<file path="src/rtl/wrr_arbiter.sv">
// Weighted round-robin arbiter: each client may take up to its weight in
// consecutive grants before priority rotates to the next requester.
module wrr_arbiter #(
   parameter int MAX_THRESH   = 16,
   parameter int CLIENTS      = 4,
   parameter int WAIT_GNT_ACK = 0,
   localparam int MTW = $clog2(MAX_THRESH),
   localparam int N   = $clog2(CLIENTS)
) (
   input  logic                   i_clk,
   input  logic                   i_rst,
   input  logic                   i_block_arb,
   input  logic [CLIENTS*MTW-1:0] i_max_thresh,
   input  logic [CLIENTS-1:0]     i_req,
   output logic                   ow_gnt_valid,
   output logic [CLIENTS-1:0]     ow_gnt,
   output logic [N:0]             ow_gnt_id,
   input  logic [CLIENTS-1:0]     i_gnt_ack
);

   logic [N-1:0]       ptr;
   logic [MTW-1:0]     cnt;
   logic               gnt_valid;
   logic [CLIENTS-1:0] gnt;
   logic [N:0]         gnt_id;

   logic [MTW-1:0]     w_last;
   logic               keep;
   logic               found;
   logic [N-1:0]       scan_id;
   logic               win_valid;
   logic [N-1:0]       win_id;
   logic [MTW-1:0]     win_cnt;

   always_comb begin
      w_last = i_max_thresh[int'(ptr)*MTW +: MTW];
      if (w_last == '0)
         w_last = MTW'(1);
   end

   // cnt == 0 only after reset, so the reset pointer never claims a free re-grant.
   assign keep = i_req[ptr] && (cnt != '0) && (cnt < w_last);

   always_comb begin
      found   = 1'b0;
      scan_id = '0;
      for (int k = 1; k <= CLIENTS; k++) begin
         if (!found && i_req[(int'(ptr) + k) % CLIENTS]) begin
            found   = 1'b1;
            scan_id = N'((int'(ptr) + k) % CLIENTS);
         end
      end
   end

   assign win_valid = keep || found;
   assign win_id    = keep ? ptr : scan_id;
   assign win_cnt   = keep ? cnt + MTW'(1) : MTW'(1);

   always_ff @(posedge i_clk) begin
      if (i_rst) begin
         gnt_valid <= 1'b0;
         gnt       <= '0;
         gnt_id    <= '0;
         ptr       <= N'(CLIENTS - 1);
         cnt       <= '0;
      end else if ((WAIT_GNT_ACK != 0) && gnt_valid) begin
         // held grant: only the grantee's ack releases it
         if (i_gnt_ack[gnt_id[N-1:0]]) begin
            gnt_valid <= 1'b0;
            gnt       <= '0;
            gnt_id    <= '0;
         end
      end else if (!i_block_arb && win_valid) begin
         gnt_valid <= 1'b1;
         gnt       <= {{(CLIENTS-1){1'b0}}, 1'b1} << win_id;
         gnt_id    <= {1'b0, win_id};
         ptr       <= win_id;
         cnt       <= win_cnt;
      end else begin
         gnt_valid <= 1'b0;
         gnt       <= '0;
         gnt_id    <= '0;
      end
   end

   assign ow_gnt_valid = gnt_valid;
   assign ow_gnt       = gnt;
   assign ow_gnt_id    = gnt_id;

endmodule

</file>
<file path="config.mk">
export PLATFORM = asap7
export DESIGN_NAME = wrr_arbiter
export DESIGN_NICKNAME = d
export VERILOG_FILES = /design/src/rtl/wrr_arbiter.sv
export SDC_FILE = /design/constraint.sdc
export NUM_CORES = 1
export LEC_CHECK = 0
export BUFFER_PORTS_ARGS = -buffer_cell BUFx2_ASAP7_75t_R
export CORE_MARGIN = 1.2
export CORE_UTILIZATION = 30
export CORNER = TC
export CTS_BUF_LIST = BUFx4_ASAP7_75t_R BUFx8_ASAP7_75t_R BUFx16f_ASAP7_75t_R
export DETAILED_ROUTE_END_ITERATION = 12
export MAX_ROUTING_LAYER = M5
export PLACE_DENSITY = 0.52
export SYNTH_ARGS = -nofsm -noshare
export SYNTH_HDL_FRONTEND = slang
export SYNTH_SLANG_ARGS = --single-unit
</file>
<file path="constraint.sdc">
# times in ps, capacitances in fF
create_clock -name i_clk -period 520 [get_ports i_clk]
set_input_delay 156 -clock i_clk [delete_from_list [all_inputs] [get_ports i_clk]]
set_output_delay 156 -clock i_clk [all_outputs]
set_load 2 [all_outputs]
</file>
==> qor.tcl <==
set qor(drt-vias-per-instance) 5.83
set qor(cts-buffers-inserted) 3
set qor(max_cap_viol_count) 0
set qor(yosysMostFrequentCell) {INVx1}
set qor(hpwlAfterDp_um) 262
set qor(ctsHoldBuffers) 0
set qor(design.die.area_sq_um) 95.1
set qor(clock-skew-final_ps) 2.07
set qor(drt_first_pass_iters) 3
set qor(finalWirelength_um) 314
set qor(netlist_top_cells_area) {DFFHQNx1 23%, OA211x2 10%, INVx1 7.8%}
set qor(fp-row-count) 26
set qor(tns_ps) 0
set qor(cts-root-buf) {BUFx4}
set qor(cts_resized) 0
set qor(worstSkewPairLatency_ps) 48
set qor(floorplan.initialDensity) 0.317
set qor(gr-max-usage-layer) {M2}
set qor(crit_share_post_route) 0.773
set qor(synthesis.instances) 146
set qor(number_of_pins_exceeding_their_max_slew_limit_in_the_final_report) 0
set qor(areaGrowthSynthToFinish_pct) 20.7
set qor(grt_util_m2) 0.0959
set qor(synth.largest_area_cell) {DFFHQNx1}
set qor(detail_route.wl_per_cell_um) 1.39
set qor(routed-via-count) 1317
set qor(min_path_type) {reg2reg}
set qor(synth_cell_types) 32
set qor(synth_ff_type) {DFFHQNx1}
set qor(report.final.hold_viol_count) 0
set qor(ant_nets) 0
set qor(worstSetupPathType) {in2reg}
set qor(layout_min_cycle_time_ps) 402
set qor(tightest_slew_ps) 92.5
set qor(critPathSlowestCell) {AO32x1}
set qor(setup.worst_path.end_class) {flop}
set qor(grt_max_degree) 34
set qor(die_w_um) 9.75
set qor(synth_fp_nets) 173
set qor(design.final.nets) 202
set qor(crit_path_start_kind) {primary input}
set qor(final-seq-area_sq_um) 3.79
set qor(cpLargestDelayFamily) {compound AO/OA/AOI/OAI gates}
set qor(grtUsageTotal) 0.0531
set qor(cp_data_arrival_time_ps) 439
set qor(drc_errors) 0
set qor(fraction_of_layout_cells_with_a_size_suffix_above_1) 0.431
set qor(ys_top_cells_by_count) {29 x INVx1, 14 x NAND2x1, 14 x OA211x2}
set qor(n_antenna_cell) 0
set qor(grt_first_pass_wirelength_um) 535
set qor(required_ps) 557
set qor(fp.dieH_um) 9.75
set qor(power_density_mw_per_mm2) 6070
set qor(outcome) {complete, no violations}
set qor(avgSynthCellArea_sq_um) 0.111
set qor(max_freq_ghz) 2.49
set qor(clock_sink_count) 13
set qor(ys_async_sr_fraction) 0
set qor(max-vdd-ir-drop_uv) 1210
set qor(multiInputGateArea_sq_um) 10.2
set qor(globalRoutem3Util) 0.0761
set qor(detailedRoute.firstIterationViolations) 19
set qor(htree_levels) 1
set qor(postCtsSetupBuffers) 0
set qor(synth.yosys.warnings) 1
set qor(critical_path.n_buffers_inverters) 3
set qor(cp_max_fo) 8
set qor(m4_usage) 0.00503
set qor(numPortBuffers) 29
set qor(via_count_of_the_first_global_routing_pass) 1254
set qor(clock_path_buffers) 2
set qor(synth_seq_area_share) 0.234
set qor(largest_stage_delay_on_the_critical_path_ps) 42
set qor(power.static_leakage_nw) 15.4
set qor(io-pin-count) 35
set qor(synth_area_sq_um) 16.2
set qor(most_numerous_cell_on_the_critical_path) {OR4x1}
set qor(crit_path_cell_trace) {BUFx2 -> INVx1 -> OA211x2 -> OR4x1 -> AO221x1 -> AO32x1 -> BUFx3 -> OR4x1 -> OA21x2 -> NOR2x2}
set qor(floorplan.core_area_sq_um) 51.2
set qor(gp_routability_congestion) 0.535
set qor(cts_tree) {built}
set qor(grt_overflow) 0
set qor(fillerInstances) 258
set qor(finalPower_uw) 119
set qor(setup_viol) 0
set qor(clkTransAtPathRegs_ps) 17
set qor(postSynthRegisterBits) 13
set qor(worst_slew_margin_rel) 0.711
set qor(rsz0062_at_grt) {no}
set qor(synth_top_cell_area_share) 0.234
[final timing paths]
check / slack (ps) / depth (start not counted) / from / to
max reg2reg: 122 / 10 / ptr[1] / cnt[1]
max: 118 / 10 / i_req[1] / cnt[1]
min reg2reg: 81 / 2 / cnt[3] / cnt[3]
min: 81 / 2 / cnt[3] / cnt[3]
[cell families after synthesis]
| logic type | share of synthesized area |
|---|---|
| AND/OR/NAND/NOR | 0.312 |
| other | 0.00270 |
| XOR/XNOR | 0.00988 |
| flip-flops | 0.234 |
| AO/OA/AOI/OAI | 0.305 |
| buffers and inverters | 0.137 |
[power by group]
part	total (mW)	leakage (nW)	switching [mW]	internal (mW)
logic	0.0601	12.1	0.0312	0.0289
registers	0.0357	2.89	0.00129	0.0344
clock network	0.0230	0.477	0.00927	0.0137
total	0.119	15.4	0.0418	0.0770
[layout make-up]
cell class | instances | area share
Sequential cell | 13 | 0.194
Timing Repair Buffer | 32 | 0.121
Tie cell | 1 | 0.00223
Clock buffer | 4 | 0.0208
Multi-Input combinational cell | 95 | 0.520
Inverter | 29 | 0.0648
Tap cell | 52 | 0.0774
[worst register-to-register path: cells and delay by family, from the launching register on]
| family | cells | stage delay (ps) |
|---|---|---|
| flip-flops | 1 | 51 |
| AND/OR/NAND/NOR | 4 | 119 |
| AO/OA/AOI/OAI | 3 | 119 |
| buffers and inverters | 3 | 98 |
[state kept, by name, indices dropped and copies added (netlist names)]
| signal | flops |
|---|---|
| ptr | 2 |
| ow_gnt_valid | 1 |
| ow_gnt_id | 2 |
| cnt | 4 |
| ow_gnt | 4 |
[per-stage QoR]
| stage | area, sq um | cells | setup WS (ps) | util | hold WS (ps) |
|---|---|---|---|---|---|
| after CTS | 19.6 | 226 | 118 | 0.383 | 80.4 |
| final | 19.6 | 226 | 118 | 0.383 | 80.5 |
| after detailed placement | 19.2 | 222 | 60.1 | 0.375 | 80.4 |
| after floorplan | 16.2 | 146 | 103 | - | 73.3 |
| after global placement | 19.2 | 222 | 61.8 | 0.375 | 79.7 |
| after global routing | 19.6 | 226 | 105 | 0.383 | 84.2 |
[metal layers]
layer | wire (um) | vias to the layer above
M7 | 0 | -
M6 | 0 | 0
M5 | 18 | 0
M4 | 11 | 20
M3 | 143 | 58
M2 | 140 | 676
M1 | - | 563
[layout by cell type (no fill, tap or decap)]
master | synthesis | routed
AND2x2 | 6 | 6
AND3x1 | 3 | 3
AND3x2 | 3 | 3
AND4x1 | 2 | 2
AND5x1 | 1 | 1
AO21x1 | 5 | 5
AO221x1 | 3 | 3
AO22x1 | 1 | 1
AO32x1 | 1 | 1
AOI21x1 | 4 | 4
AOI221x1 | 1 | 1
AOI22x1 | 1 | 1
BUFx2 | 3 | 29
BUFx3 | 2 | 3
BUFx4 | 0 | 4
DFFHQNx1 | 13 | 13
INVx1 | 29 | 29
NAND2x1 | 14 | 14
NOR2x1 | 6 | 6
NOR2x2 | 1 | 1
NOR3x1 | 3 | 3
OA211x2 | 14 | 14
OA21x2 | 9 | 9
OA222x2 | 2 | 2
OAI21x1 | 1 | 1
OR2x2 | 3 | 3
OR3x1 | 4 | 4
OR4x1 | 3 | 3
OR5x1 | 3 | 3
TIELOx1 | 1 | 1
XNOR2x2 | 1 | 1
(Power assumes the default switching activity.)
